==> config.mk <==
export PLATFORM = ihp-sg13g2
export DESIGN_NAME = yutorina_uart_tx
export DESIGN_NICKNAME = d
export VERILOG_FILES = /design/src/rtl/yutorina_uart_tx.sv
export SDC_FILE = /design/constraint.sdc
export NUM_CORES = 1
export LEC_CHECK = 0
export ABC_AREA = 1
export BUFFER_PORTS_ARGS = -buffer_cell sg13g2_buf_2
export CORE_ASPECT_RATIO = 1.2
export CORE_UTILIZATION = 31
export DETAILED_ROUTE_END_ITERATION = 12
export SLEW_MARGIN = 20
export SYNTH_ARGS = -nofsm -noshare
export SYNTH_HDL_FRONTEND = slang
export SYNTH_SLANG_ARGS = --single-unit
==> constraint.sdc <==
create_clock -name clk -period 4.8 [get_ports clk]
set_clock_uncertainty 0.2 [all_clocks]
set_input_delay 0.48 -clock clk [delete_from_list [all_inputs] [get_ports clk]]
set_output_delay 0.48 -clock clk [all_outputs]
set_load 0.1 [all_outputs]
==> src/rtl/yutorina_uart_tx.sv <==
// yutorina_uart_tx: buffered UART transmitter, 8N1 frames LSB first, with an optional even-parity bit.
// Latency: a byte written into an empty, idle block is popped on the next edge, and its start bit drives tx from that edge.
// Backpressure: wr_rdy is low while the FIFO holds FIFO_DEPTH bytes; a write then is dropped, even if a pop happens in the same cycle.
//
// Ports:
//   clk, rst          clock and synchronous active-high reset
//   wr_en, wr_data    byte write into the TX FIFO (accepted when wr_en & wr_rdy)
//   wr_rdy            FIFO not full
//   div_we, div_in    load the cycles-per-bit register
//   tx                serial line, idle high
//   busy              a frame is on the line
//   fifo_cnt          bytes currently held in the FIFO
//   irq               one-cycle pulse when the line goes idle with the FIFO empty
// Build option: define YUTORINA_UART_TX_PARITY_EN to insert an even-parity bit between data and stop.
module yutorina_uart_tx #(
  parameter int FIFO_DEPTH  = 16,
  parameter int CNT_W       = 5,
  parameter int DIV_W       = 16,
  parameter int DIV_DEFAULT = 87
) (
  input  logic             clk,
  input  logic             rst,
  input  logic             wr_en,
  input  logic [7:0]       wr_data,
  output logic             wr_rdy,
  input  logic             div_we,
  input  logic [DIV_W-1:0] div_in,
  output logic             tx,
  output logic             busy,
  output logic [CNT_W-1:0] fifo_cnt,
  output logic             irq
);

  localparam int                 PTR_W    = $clog2(FIFO_DEPTH);
  localparam logic [PTR_W-1:0]   PTR_ONE  = PTR_W'(1);
  localparam logic [CNT_W-1:0]   CNT_ONE  = CNT_W'(1);
  localparam logic [CNT_W-1:0]   FULL_CNT = CNT_W'(FIFO_DEPTH);
  localparam logic [DIV_W-1:0]   DIV_ONE  = DIV_W'(1);
  localparam logic [DIV_W-1:0]   DIV_RST  = DIV_W'(DIV_DEFAULT);

`ifdef YUTORINA_UART_TX_PARITY_EN
  typedef enum logic [2:0] {IDLE, START, DATA, PARITY, STOP} state_t;
`else
  typedef enum logic [2:0] {IDLE, START, DATA, STOP} state_t;
`endif

  // ---------------- TX FIFO ----------------
  logic [7:0]       mem [FIFO_DEPTH];
  logic [PTR_W-1:0] wr_ptr;
  logic [PTR_W-1:0] rd_ptr;
  logic [CNT_W-1:0] cnt;
  logic             push;
  logic             pop;
  logic [7:0]       head;

  assign wr_rdy   = (cnt != FULL_CNT);
  assign push     = wr_en && wr_rdy;
  assign fifo_cnt = cnt;
  assign head     = mem[rd_ptr];

  always_ff @(posedge clk) begin
    if (!rst && push) begin
      mem[wr_ptr] <= wr_data;
    end
  end

  always_ff @(posedge clk) begin
    if (rst) begin
      wr_ptr <= '0;
      rd_ptr <= '0;
      cnt    <= '0;
    end else begin
      if (push) wr_ptr <= wr_ptr + PTR_ONE;
      if (pop)  rd_ptr <= rd_ptr + PTR_ONE;
      if (push && !pop)      cnt <= cnt + CNT_ONE;
      else if (pop && !push) cnt <= cnt - CNT_ONE;
    end
  end

  // ---------------- divisor register ----------------
  logic [DIV_W-1:0] div_reg;
  logic [DIV_W-1:0] div_eff;

  // A programmed divisor of 0 is treated as 1 so the bit timer always terminates.
  assign div_eff = (div_reg == '0) ? DIV_ONE : div_reg;

  always_ff @(posedge clk) begin
    if (rst)         div_reg <= DIV_RST;
    else if (div_we) div_reg <= div_in;
  end

  // ---------------- transmit FSM ----------------
  state_t           state;
  logic [DIV_W-1:0] div_lat;
  logic [DIV_W-1:0] tmr;
  logic [7:0]       shift;
  logic [2:0]       bit_idx;
  logic             bit_end;
`ifdef YUTORINA_UART_TX_PARITY_EN
  logic             par;
`endif

  assign bit_end = (tmr == div_lat - DIV_ONE);

  // The head byte leaves the FIFO either from IDLE or at the end of a stop bit,
  // so consecutive frames run with no idle gap.
  assign pop = (cnt != '0) && ((state == IDLE) || ((state == STOP) && bit_end));

  always_ff @(posedge clk) begin
    if (rst) begin
      state   <= IDLE;
      tx      <= 1'b1;
      busy    <= 1'b0;
      irq     <= 1'b0;
      tmr     <= '0;
      div_lat <= DIV_ONE;
      shift   <= '0;
      bit_idx <= '0;
`ifdef YUTORINA_UART_TX_PARITY_EN
      par     <= 1'b0;
`endif
    end else begin
      irq <= 1'b0;
      tmr <= ((state == IDLE) || bit_end) ? '0 : tmr + DIV_ONE;

      case (state)
        IDLE: begin
          tx   <= 1'b1;
          busy <= 1'b0;
        end
        START: begin
          if (bit_end) begin
            state   <= DATA;
            bit_idx <= '0;
            tx      <= shift[0];
          end
        end
        DATA: begin
          if (bit_end) begin
            if (bit_idx == 3'd7) begin
`ifdef YUTORINA_UART_TX_PARITY_EN
              state <= PARITY;
              tx    <= par;
`else
              state <= STOP;
              tx    <= 1'b1;
`endif
            end else begin
              bit_idx <= bit_idx + 3'd1;
              shift   <= {1'b0, shift[7:1]};
              tx      <= shift[1];
            end
          end
        end
`ifdef YUTORINA_UART_TX_PARITY_EN
        PARITY: begin
          if (bit_end) begin
            state <= STOP;
            tx    <= 1'b1;
          end
        end
`endif
        STOP: begin
          if (bit_end && !pop) begin
            state <= IDLE;
            busy  <= 1'b0;
            irq   <= 1'b1;
            tx    <= 1'b1;
          end
        end
        default: state <= IDLE;
      endcase

      // Frame start: overrides the per-state assignments above. The divisor is
      // latched here so later divisor writes only affect later frames.
      if (pop) begin
        state   <= START;
        tx      <= 1'b0;
        busy    <= 1'b1;
        shift   <= head;
        div_lat <= div_eff;
`ifdef YUTORINA_UART_TX_PARITY_EN
        par     <= ^head;
`endif
      end
    end
  end

endmodule

# Word-level counts from Yosys, hierarchy flattened
# Memories as Yosys holds them, arrays and structs flattened. A register that Yosys moved wholly into a read port is not among the register bits.
# Index checks and enable logic that the tools add are counted.
[word_totals]
mem_bits_ro = 0
latchBits = 0
output_inout_bits = 9
reg_bits = 78
wordCells = 101
inputBits = 28
mem_count = 1
ramBits = 128
[mem_list]
columns = ["memory", "depth", "width", "rd", "rd_ports_with_merged_regs", "write_ports", "line", "source"]
rows = [
  ["mem", 16, 8, 1, 1, 1, "48", "logic [7:0] mem [FIFO_DEPTH];"],
]
[classes]
div = 0
n_shift = 0
n_bitwise = 2
mux = 31
n_eq_ne = 17
order_cmp = 0
addsub = 7
n_mul = 0
n_reduce_logical = 30
[op_table]
columns = ["operator", "count"]
rows = [
  ["two-way mux 8 bit", 4],
  ["two-way mux 3 bit", 7],
  ["adder 16 x 1 -> 16 bit, second input constant", 1],
  ["== test 16 bit", 1],
  ["zero test 16 bit", 1],
  ["two-way mux 16 bit", 1],
  ["subtractor 16 x 1 -> 16 bit, second input constant", 1],
  ["inequality test 2 bit, second input constant", 6],
  ["one-hot mux 3 bit (4 select lines)", 1],
  ["two-way mux 1 bit", 11],
  ["two-way mux 5 bit", 2],
  ["AND reduction 5 bit", 2],
  ["nonzero test 5 bit", 2],
  ["inequality test 3 bit, second input constant", 3],
  ["adder 4 x 1 -> 4 bit, second input constant", 2],
  ["two-way mux 4 bit", 2],
  ["AND reduction 4 bit", 2],
  ["nonzero test 2 bit", 4],
  ["logical AND 1 bit", 7],
  ["== test 3 x 2 -> 1 bit, second input constant", 2],
  ["one-hot mux 3 bit (2 select lines)", 1],
  ["OR reduction 2 bit", 3],
  ["adder 5 x 1 -> 5 bit, second input constant", 1],
  ["inequality test 5 bit, second input constant", 1],
  ["15 further kinds", 19],
]

# Logic depth before layout (Yosys ltp)
# Gate-level depths: netlist (run 1).
[depth]
word_depth = 10
mapped_depth = 27
mapped_depth_nobuf = 26

# Least setup slack after synthesis (run 1)
# OpenSTA, ideal clock, no wires.
[synth_timing]
path_kind = "register -> register"
startpoint = "register div_lat[0]"
endpoint = "register cnt[4] (netlist: fifo_cnt[4])"
synth_period_minus_slack_ns = 2.489
path_stages_with_launch = 23
path_buffers = 2
arrival_time_ns = 2.169
slack_ns = 2.311
setup_time_ns = 0.120
required_time_ns = 4.480
cell_sequence = "dfrbpq_1 nor2_2 nand3_1 nor3_2 nand3_1 nor3_2 nand3_1 nor2_2 nand2_2 a21oi_2 nand2_2 nand2_2 nand3_1 nand2_2 nand3_1 buf_4 buf_16 inv_8 nand2_2 o21ai_1 nand3_1 nand2_1 nor2b_2"
[synth_between]
elab_chain_cells = 8
elab_cells_between_ends = 10
classes_between = "1 x add/sub; 1 x eq/ne; 1 x mux; 7 x reduce/logical"
[synth_lines]
columns = ["element", "line", "source"]
rows = [
  ["start: declaration", "94", "logic [DIV_W-1:0] div_lat;"],
  ["start signal: assignment", "181", "div_lat <= div_eff;"],
  ["subtractor 16 x 1 -> 16 bit *", "103", "assign bit_end = (tmr == div_lat - DIV_ONE);"],
  ["== test 16 bit *", "103", ""],
  ["logical AND 1 bit *", "107", "assign pop = (cnt != '0) && ((state == IDLE) || ((state == STOP) && bit_end));"],
  ["logical OR 1 bit *", "107", ""],
  ["logical AND 1 bit *", "107", ""],
  ["zero test 1 bit", "75", "if (push && !pop) cnt <= cnt + CNT_ONE;"],
  ["logical AND 1 bit", "75", ""],
  ["two-way mux 5 bit or nonzero test 2 bit (tied branches)", "--", ""],
  ["end signal: assignment", "75", ""],
  ["end signal: assignment", "76", "else if (pop && !push) cnt <= cnt - CNT_ONE;"],
  ["end: declaration", "51", "logic [CNT_W-1:0] cnt;"],
]
# Mark *: on every way between the ends. The rest lies on a longest branch, timed or not.
# A chain may end at the register's enable or synchronous reset.

# Worst setup path after layout (run 1)
# Same ends and word-level chain as after synthesis.

==> out/qor.yml, run 1 <==
sta:
  fanout_violations: 0
  worst_slack_ns: 1.64
  grt_setup_unrepaired: "false"
  setup_viol: 0
  hold_viol: 0
  drv_slew: 0
  layout_min_cycle_time_ns: 3.16
  tightest_slew_ns: 0.452
  post-route-period-util_pct: 65.9
  fmax_mhz: 316
  fin_setup_tns_ns: 0
  relSlewSlack_pct: 82.0
floorplanning:
  core-area_um2: 58800
  io_pins: 37
  tap_cells: 0
  fp.dieArea_um2: 77800
  rows: 70
  die_x_um: 258
  start_util_pct: 31.3
  fp.dieH_um: 302
clock_network:
  cts-root-buf: "buf_8"
  tritoncts: "done"
  cts_setup_buffers: 0
  clkSinkCount: 209
  postCtsHoldBufs: 0
  cts_resized: 0
  path_clk_slew_ns: 0.03
  cts_buffers: 32
  insertion_delay_ns: 0.30
  htreeDepth: 2
  cts_buffer_depth: 3
synthesis:
  ys.flop_type: "dfrbpq_1"
  synthMuxAreaShare_pct: 0.394
  synth_compound_area_share_pct: 18.6
  synth.most_common_cell: "o21ai_1"
  synth_top_cell_by_area: "dfrbpq_1"
  yosys.area.top_type_share_pct: 55.6
  synth_xor_xnor_area_share_pct: 1.50
  synth_cells: 1202
  seq_area_frac_synth_pct: 55.6
  yosys-top-cells-area: "dfrbpq_1 56%, o21ai_1 12%, nand2_1 8.5%"
  syn_avg_cell_area_um2: 15.3
  netlist_top_cells_count: "247 x o21ai_1, 217 x nand2_1, 209 x dfrbpq_1"
  syn_area_um2: 18400
  synth_comb_area_leader: "compound AO/OA/AOI/OAI gates"
  ys_ff_latch: 209
  synth-simple-area-share_pct: 16.5
  ys_types: 31
  yosys_warnings: 1
place:
  place_ws_ns: 1.63
  placed_area_um2: 20500
  port_buffers: 36
  gp_congestion: 0.465
  hpwl_um: 25500
drt:
  first_pass_iters: 4
  num_vias: 8279
  wl_per_cell_um: 21.6
  wl_metal4_um: 660
  wl_metal3_um: 14200
  drt_iter0_markers: 369
  postRouteAntennaNets: 0
  metal2_length_um: 17800
  vias_per_cell: 5.47
  totalWireLength_um: 32700
  drc: 0
hold_path:
  hp-class: "reg2reg"
  hold_end: "mem[3][1]"
  min_from: "mem[3][1]"
  holdPathStages: 2
layout:
  multi_input_area_um2: 6820
  largest_reg_flops: 128
  area_growth_pct: 18.8
  diodes: 0
  final_util_pct: 37.2
  final_area_um2: 21900
  seqCellArea_um2: 10200
  nets: 1541
  largest-register: "mem"
  drive_above_1_share_pct: 6.08
  fill_cells: 3775
pwr:
  p_leak_nw: 2400
  ir_worst_vdd_mv: 5.73
  pwr_density_cell_nw_per_um2: 238
worst_setup_path:
  ff2ff_setup_slack_ns: 1.64
  crit_fanout: 8
  r2r-end: "fifo_cnt[4]"
  crit_type: "reg2reg"
  r2r_cells: 22
  crit_required_ns: 4.78
  r2r-start: "div_lat[0]"
  worstSetupStartpointType: "flop"
  endpoint_kind: "flop"
  arrival_ns: 3.14
run_status:
  status: "complete, no violations"
global_routing:
  grt_use_total_pct: 5.58
  grt_pass1_vias: 8388
  gr-total-overflow: 0
  antenna_found_initial: 0
  grt_max_degree: 9
  grt_pass1_wl_um: 52200
flow_run:
  cap_violations: 0
worst max-delay path, cell delays in order, from the launching register on:
cell      delay [ns]
dfrbpq_1        0.21
nor2_2          0.09
nand3_1         0.17
nor3_2          0.11
nand3_1         0.21
nor3_2          0.18
nand3_1         0.21
nor2_2          0.11
nand2_2         0.08
a21oi_2         0.07
nand2_2         0.06
nand2_2         0.03
nand3_1         0.18
nand2_2         0.09
nand3_1         0.16
buf_1           0.22
inv_8           0.06
buf_1           0.18
nand2_2         0.08
o21ai_1         0.12
nand3_1         0.11
nand2_1         0.04
nor2b_2         0.09
kinds of logic (layout without fill, tap and decap cells):
family / Yosys count / after routing
compound gates: 371 / 371
xor+xnor: 19 / 19
buf+inv: 214 / 318
flops: 209 / 209
mux: 4 / 4
other cells: 1 / 209
simple gates: 384 / 384
layout by cell type, fill, tap and decap left out:
cell type / synthesis / layout
tiehi: 1 / 209
nand3_1: 45 / 45
a21o_1: 1 / 1
o21ai_1: 247 / 247
nand2b_1: 4 / 4
inv_8: 1 / 1
dfrbpq_1: 209 / 209
inv_2: 2 / 2
nor2_2: 3 / 3
buf_2: 1 / 36
mux2_1: 4 / 4
a21oi_2: 3 / 3
nor2b_1: 3 / 3
nor3_1: 24 / 24
nand3b_1: 1 / 1
nor2_1: 60 / 60
nor2b_2: 2 / 2
nor4_1: 5 / 5
inv_1: 142 / 143
nand2_1: 217 / 217
buf_1: 66 / 102
buf_16: 1 / 29
and2_1: 3 / 3
nand2_2: 9 / 9
nand4_1: 6 / 6
buf_8: 0 / 5
a21oi_1: 108 / 108
nor3_2: 2 / 2
a221oi_1: 5 / 5
xnor2_1: 19 / 19
a22oi_1: 7 / 7
power by group:
group          internal, W  total [W]  switching (W)
sequential         0.00271    0.00283       0.000113
combinational     0.000317   0.000947       0.000629
clock             0.000949    0.00144       0.000491
total              0.00398    0.00522        0.00123
worst max path at each step:
stage	to	start	depth (start not counted)
floorplan	fifo_cnt[4]	div_lat[0]	22
global placement	fifo_cnt[4]	div_lat[1]	22
detailed placement	fifo_cnt[4]	div_lat[1]	21
CTS	fifo_cnt[4]	div_lat[0]	21
global route	fifo_cnt[4]	div_lat[0]	21
finish	fifo_cnt[4]	div_lat[0]	22
metal layers:
layer	vias up	GRT usage (%)	share of wire (%)
Metal1	4535	-	-
Metal2	3639	13.9	55
Metal3	105	8.87	43
Metal4	0	0	2.0
Metal5	-	0	0
final cells by class:
cell class              instances  area share [%]
repair buffers                138            4.87
inverters                     145            3.68
multi-input cells             778            31.2
flip-flops and latches        209            46.8
clock buffers                  34            6.55
tie cells                     209            6.93
clock inverters                 1          0.0249
per-stage QoR:
step                power (W)  instances  hold slack, ns
CTS                   0.00524       1514          0.0900
floorplan             0.00356       1410          0.0572
global placement      0.00378       1479          0.0702
global route          0.00544       1514           0.100
detailed placement    0.00379       1479          0.0811
finish                0.00522       1514          0.0869
No activity file was read; power rests on OpenSTA's default activity.
==> inputs of run 2 (changes only) <==
clock period = 2.7 ns   (was 4.8 ns; I/O delays follow)
==> run 2 against run 1 <==
  * Worst hold slack worse by 0.062 ns
  * Critical path depth is 2 higher
  * Via count is 1.9% higher
  * Die area stayed put
  * Largest power group unchanged
==> out/qor.yml, run 2 (synthesis results as in run 1) <==
sta:
  hold_slack_ns: 0.0250  # -0.0618 ns
  post-route-period-util_pct: 95.4  # +29 points
  tightest_slew_ns: 0.369  # -0.0823 ns
  layout_min_cycle_time_ns: 2.57  # -0.587 ns
  fmax_mhz: 388  # +23%
  hold_viol: 0  # unchanged
  drv_slew: 0  # unchanged
  relSlewSlack_pct: 85.3  # +3.3 points
  fanout_violations: 0  # unchanged
  setup_viol: 0  # unchanged
  grt_setup_unrepaired: "true"
run_status:
  status: "complete, no violations"
clock_network:
  clkSinkCount: 209  # unchanged
  insertion_delay_ns: 0.30  # about the same
  cts-root-buf: "buf_8"
  cts_buffer_depth: 3  # unchanged
  tritoncts: "done"
  cts_buffers: 32  # unchanged
  path_clk_slew_ns: 0.03  # about the same
  htreeDepth: 2  # unchanged
layout:
  layout_common_cells: "247 x o21ai_1, 209 x nand2_1, 209 x tiehi"
  largest-register: "mem"
  drive_above_1_share_pct: 7.38  # +1.3 points
  layout_commonest_cell: "o21ai_1"
  area_growth_pct: 21.8
  fill_cells: 3727  # -1.3%
  diodes: 0  # unchanged
  final_util_pct: 38.2  # +0.93 points
  largest_reg_flops: 128  # unchanged
  nets: 1586  # +2.9%
global_routing:
  grt_max_degree: 9  # unchanged
  grt_pass1_wl_um: 53500  # +2.4%
  antenna_found_initial: 0  # unchanged
  gr-total-overflow: 0  # unchanged
  grt_use_total_pct: 5.68  # +0.096 points
  grt_pass1_vias: 8579  # +2.3%
drt:
  num_vias: 8434  # +1.9%
  drt_iter0_markers: 392  # +6.2%
  postRouteAntennaNets: 0  # unchanged
  wl_per_cell_um: 21.5  # -0.25%
  drc: 0  # unchanged
  first_pass_iters: 4  # unchanged
  totalWireLength_um: 33600  # +2.7%
  vias_per_cell: 5.41  # -1.1%
worst_setup_path:
  crit_type: "reg2reg"
  arrival_ns: 2.55  # -0.59 ns
  r2r_cells: 24  # +9.1%
  cp_cell_sequence: "inv_1 > nand3_1 > nor3_2 > nand3_1 > nor3_2 > nand3_1 > buf_2 > nor2_2 > nand2_2 > a21oi_2 > nand2_2 > nand2_2 > nand3_1 > nand2_2 > nand3_1 > buf_2 > nand2_2 > nand2_2 > nand2_2 > nand2_2 > nand2_2 > nand3_1 > nand2_1 > nor2b_2"
  worstSetupStartpointType: "flop"
  critPathMaxStageDelay_ns: 0.17  # -0.05 ns
  path_delay_family: "simple AND/OR/NAND/NOR gates"
  slowest_stage: "dfrbpq_1"
  crit_fanout: 6  # -2
  crit_required_ns: 2.68  # -2.10 ns
  endpoint_kind: "flop"
  crit_cells: 24  # +9.1%
  crit_buf_inv: 3  # unchanged
  ff2ff_setup_slack_ns: 0.13  # -1.51 ns
  path_common_cell: "nand2_2"
floorplanning:
  start_util_pct: 31.3  # unchanged
  fp.dieH_um: 302  # unchanged
  io_pins: 37  # unchanged
  core-area_um2: 58800  # unchanged
  tap_cells: 0  # unchanged
  die_x_um: 258  # unchanged
  rows: 70  # unchanged
  fp.dieArea_um2: 77800  # unchanged
place:
  gp_congestion: 0.446  # -4.1%
  port_buffers: 36  # unchanged
  hpwl_um: 25500  # +0.34%
hold_path:
  hp-class: "in2reg"
  holdPathStages: 3  # +1
pwr:
  p_total_w: 0.00947  # +82%
  pwr_density_cell_nw_per_um2: 422  # +77%
  p_leak_nw: 2370  # -0.95%
  ir_worst_vdd_mv: 21.3  # +270%
flow_run:
  cap_violations: 0  # unchanged
[run 2: per-layer routing]
layer | share of wire [%] | up-vias | wire length (um) | global-route usage [%]
Metal1 | - | 4625 | - | -
Metal3 | 42 | 102 | 13900 | 8.64
Metal4 | 1.9 | 0 | 637 | 0.0444
Metal2 | 57 | 3707 | 19000 | 14.6
Metal5 | 0 | - | 0 | 0
[run 2: cell type report]
class                           count  area, um2  share of cell area, %
Multi-Input combinational cell    778       6860                   30.6
Inverter                          145        811                   3.61
Tie cell                          209       1520                   6.76
Timing Repair Buffer              183       1570                   7.00
Clock inverter                      1       5.44                 0.0243
Clock buffer                       34       1430                   6.39
Sequential cell                   209      10200                   45.6
[run 2: metrics by stage]
| step | setup slack (ns) | setup TNS (ns) | cell area, um2 | std cells |
|---|---|---|---|---|
| 6_report | 0.125 | 0 | 22400 | 1559 |
| 5_1_grt | -0.0725 | -0.428 | 22400 | 1559 |
| 4_1_cts | 0.0245 | 0 | 22200 | 1538 |
| 3_5_place_dp | 0.0237 | 0 | 20500 | 1486 |
| 3_3_place_gp | 0.130 | 0 | 20500 | 1486 |
| 2_1_floorplan | 0.211 | 0 | 19900 | 1410 |
[run 2: power breakdown]
part	total [W]	internal, W	switching, W
registers	0.00502	0.00483	0.000192
clock network	0.00259	0.00169	0.000898
logic	0.00187	0.000680	0.00119
[run 2: worst paths after layout]
check | to | startpoint
hold / removal | mem[5][6] | wr_data[6]
hold reg to reg | mem[4][3] | mem[4][3]
setup reg to reg | fifo_cnt[4] | div_lat[2]
setup / recovery | fifo_cnt[4] | div_lat[2]
[run 2: repair_timing]
action | 4_1_cts | 5_1_grt
setup endpoints to repair | 4 | 36
cloned | 0 | 0
pin swaps | 1 | 11
endpoints found under the hold margin | 15 | 0
setup buffers | 1 | 21
hold buffers | 16 | 0
gates resized for setup | 2 | 22
[run 2: worst register-to-register path, stage by stage, from the launching register on]
cell and delay, ns:
dfrbpq_1 0.17, inv_1 0.07, nand3_1 0.13, nor3_2 0.13
nand3_1 0.16, nor3_2 0.17, nand3_1 0.09, buf_2 0.11
nor2_2 0.08, nand2_2 0.08, a21oi_2 0.07, nand2_2 0.05
nand2_2 0.03, nand3_1 0.13, nand2_2 0.06, nand3_1 0.09
buf_2 0.13, nand2_2 0.06, nand2_2 0.06, nand2_2 0.05
nand2_2 0.06, nand2_2 0.04, nand3_1 0.09, nand2_1 0.05
nor2b_2 0.09
==> inputs of run 3 (changes only) <==
CELL_PAD_IN_SITES_DETAIL_PLACEMENT = 1   (was not set)
CELL_PAD_IN_SITES_GLOBAL_PLACEMENT = 2   (was not set)
PLACE_DENSITY_LB_ADDON = 0.1   (was not set)
==> run 3 against run 2 <==
  * Routed wire length is 17% higher
  * Non-clock buffer count rose by 26
  * Total power up 2.6%
  * Critical path type unchanged
  * Worst setup slack worse by 0.12 ns
  * Worst hold slack improved by 0.018 ns
  * Final cell count is 1.7% higher
  * Utilization rose by 0.61 points
==> out/qor.yml, run 3 (synthesis results as in run 1) <==
flow_run:
  cap_violations: 0  # unchanged
sta:
  post-route-period-util_pct: 99.7  # +4.3 points
  layout_min_cycle_time_ns: 2.69  # +0.117 ns
  drv_slew: 0  # unchanged
  hold_slack_ns: 0.0429  # +0.0179 ns
  hold_viol: 0  # unchanged
  setup_viol: 0  # unchanged
  relSlewSlack_pct: 87.1  # +1.8 points
  grt_setup_unrepaired: "true"
  fanout_violations: 0  # unchanged
  fmax_mhz: 372  # -4.3%
  tightest_slew_ns: 0.324  # -0.0450 ns
floorplanning:
  fp.dieH_um: 302  # unchanged
  rows: 70  # unchanged
  tap_cells: 0  # unchanged
  io_pins: 37  # unchanged
  start_util_pct: 31.3  # unchanged
  fp.dieArea_um2: 77800  # unchanged
  core-area_um2: 58800  # unchanged
  die_x_um: 258  # unchanged
worst_setup_path:
  path_common_cell: "nand3_1"
  slowest_stage: "dfrbpq_2"
  cp_cell_sequence: "nor2_2 > nand3_1 > nor3_2 > nand3_1 > nor3_2 > nand3_1 > buf_4 > nor2_2 > nand2_2 > a21oi_2 > nand2_2 > nand2_2 > nand3_1 > nand2_2 > nand3_1 > buf_2 > buf_8 > inv_8 > buf_1 > buf_8 > buf_2 > buf_8 > o21ai_1 > a21oi_1"
  critPathMaxStageDelay_ns: 0.19  # +0.02 ns
  crit_type: "reg2reg"
  crit_fanout: 6  # unchanged
  crit_required_ns: 2.68  # about the same
  arrival_ns: 2.67  # +0.12 ns
  worstSetupStartpointType: "flop"
  endpoint_kind: "flop"
drt:
  num_vias: 8440  # +0.071%
  wl_per_cell_um: 24.7  # +15%
  first_pass_iters: 4  # unchanged
  postRouteAntennaNets: 0  # unchanged
  vias_per_cell: 5.32  # -1.6%
  drt_iter0_markers: 259  # -34%
  drc: 0  # unchanged
  totalWireLength_um: 39200  # +17%
pwr:
  pwr-share-comb_pct: 21.3  # +1.6 points
  p_switching_w: 0.00240  # +5.5%
  p_total_w: 0.00972  # +2.6%
  p_seq_share_pct: 51.6  # -1.4 points
  p_clk_share_pct: 27.1  # -0.2 points
  ir_worst_vdd_mv: 5.35  # -75%
  pwr_density_cell_nw_per_um2: 426  # +1.0%
  p_int_w: 0.00732  # +1.7%
  swShare_pct: 24.7  # +0.68 points
  p_leak_nw: 2210  # -7.0%
clock_network:
  htreeDepth: 2  # unchanged
  cts_buffer_depth: 3  # unchanged
  cts_buffers: 32  # unchanged
  insertion_delay_ns: 0.31  # about the same
  tritoncts: "done"
  cts-root-buf: "buf_8"
  path_clk_slew_ns: 0.03  # about the same
  clkSinkCount: 209  # unchanged
global_routing:
  grt_max_degree: 9  # unchanged
  antenna_found_initial: 0  # unchanged
  grt_pass1_vias: 9038  # +5.4%
  gr-total-overflow: 0  # unchanged
  grt_use_total_pct: 6.66  # +0.99 points
  grt_pass1_wl_um: 60600  # +13%
layout:
  seqCellArea_um2: 10200  # about the same
  multi_input_area_um2: 6890  # +0.50%
  nets: 1612  # +1.6%
  layout.cells.non_filler: 1585  # +1.7%
  fill_cells: 4262  # +14%
  drive_above_1_share_pct: 8.08  # +0.70 points
  area_growth_pct: 23.7
  largest_reg_flops: 128  # unchanged
  largest-register: "mem"
  layout_commonest_cell: "o21ai_1"
  layout_common_cells: "247 x o21ai_1, 212 x nand2_1, 209 x tiehi"
  diodes: 0  # unchanged
hold_path:
  hp-class: "in2reg"
place:
  hpwl_um: 29900  # +17%
  dp_cells: 1501  # +1.0%
  port_buffers: 36  # unchanged
  gp_congestion: 0.441  # -1.2%
run_status:
  status: "complete, no violations"
-- run 3: changes by cell type in the layout (fill, tap and decap cells not counted) --
cell / previous run / this run
nor3_2: 2 / 5
dfrbpq_2: 2 / 1
buf_8: 6 / 10
nor3_1: 24 / 21
nor2_1: 59 / 57
buf_1: 121 / 134
buf_4: 0 / 5
nor2_2: 4 / 6
a21oi_2: 3 / 6
dfrbpq_1: 207 / 208
a21oi_1: 108 / 105
nand2_1: 209 / 212
dlygate4sd3_1: 16 / 20
nand2_2: 17 / 14
-- run 3: stage by stage --
stage / setup TNS [ns] / utilization (%) / setup WS (ns) / area [um2]
after floorplan: 0 / - / 0.211 / 19900
after global placement: 0 / 35.1 / 0.0879 / 20600
after detailed placement: -0.00604 / 35.1 / -0.00604 / 20600
after CTS: 0 / 38.1 / 0.00513 / 22400
after global routing: -3.39 / 38.8 / -0.224 / 22800
final: 0 / 38.8 / 0.00830 / 22800
-- run 3: area by class of cell --
| cell class | count | share of cell area [%] |
|---|---|---|
| Timing Repair Buffer | 209 | 8.33 |
| Multi-Input combinational cell | 778 | 30.2 |
| Sequential cell | 209 | 44.9 |
| Clock inverter | 1 | 0.0239 |
| Tie cell | 209 | 6.65 |
| Inverter | 145 | 3.56 |
| Clock buffer | 34 | 6.29 |
-- run 3: critical path: cells and delay by family, from the launching register on --
family | cells | cell delay (ns)
buffers and inverters | 8 | 0.69
AOI/OAI and AO/OA | 3 | 0.21
and+or+nand+nor | 13 | 1.28
DFF | 1 | 0.19
-- run 3: per-layer routing --
layer	part of all wire [%]	routed length (um)	track usage (%)
Metal2	59	23200	17.5
Metal5	0.018	7	0
Metal4	0.81	316	0
Metal3	40	15600	9.88
-- run 3: path summary, 6_finish.rpt --
check             startpoint          to  slack [ns]  cells after the start
setup reg to reg  div_lat[1]  div_lat[1]       0.008                     24
setup / recovery  div_lat[1]  div_lat[1]       0.008                     24
hold / removal    wr_data[1]   mem[5][1]        0.04                      3
hold reg to reg    rd_ptr[3]   rd_ptr[3]        0.08                      1
-- run 3: what timing repair did --
item                                    in CTS  in global routing
endpoints found under the setup margin       6                 38
setup buffers                                1                 32
hold buffers                                20                  0
gates resized for setup                      3                 36
endpoints found under the hold margin       18                  0
pin swaps                                    1                 15
-- run 3: power by group through the flow --
stage | combinational (W) | sequential [W] | clock (W)
2_1_floorplan | 0.00122 | 0.00511 | 0
3_3_place_gp | 0.00180 | 0.00506 | 0
3_5_place_dp | 0.00181 | 0.00506 | 0
4_1_cts | 0.00185 | 0.00503 | 0.00269
5_1_grt | 0.00233 | 0.00507 | 0.00282
6_report | 0.00207 | 0.00502 | 0.00264
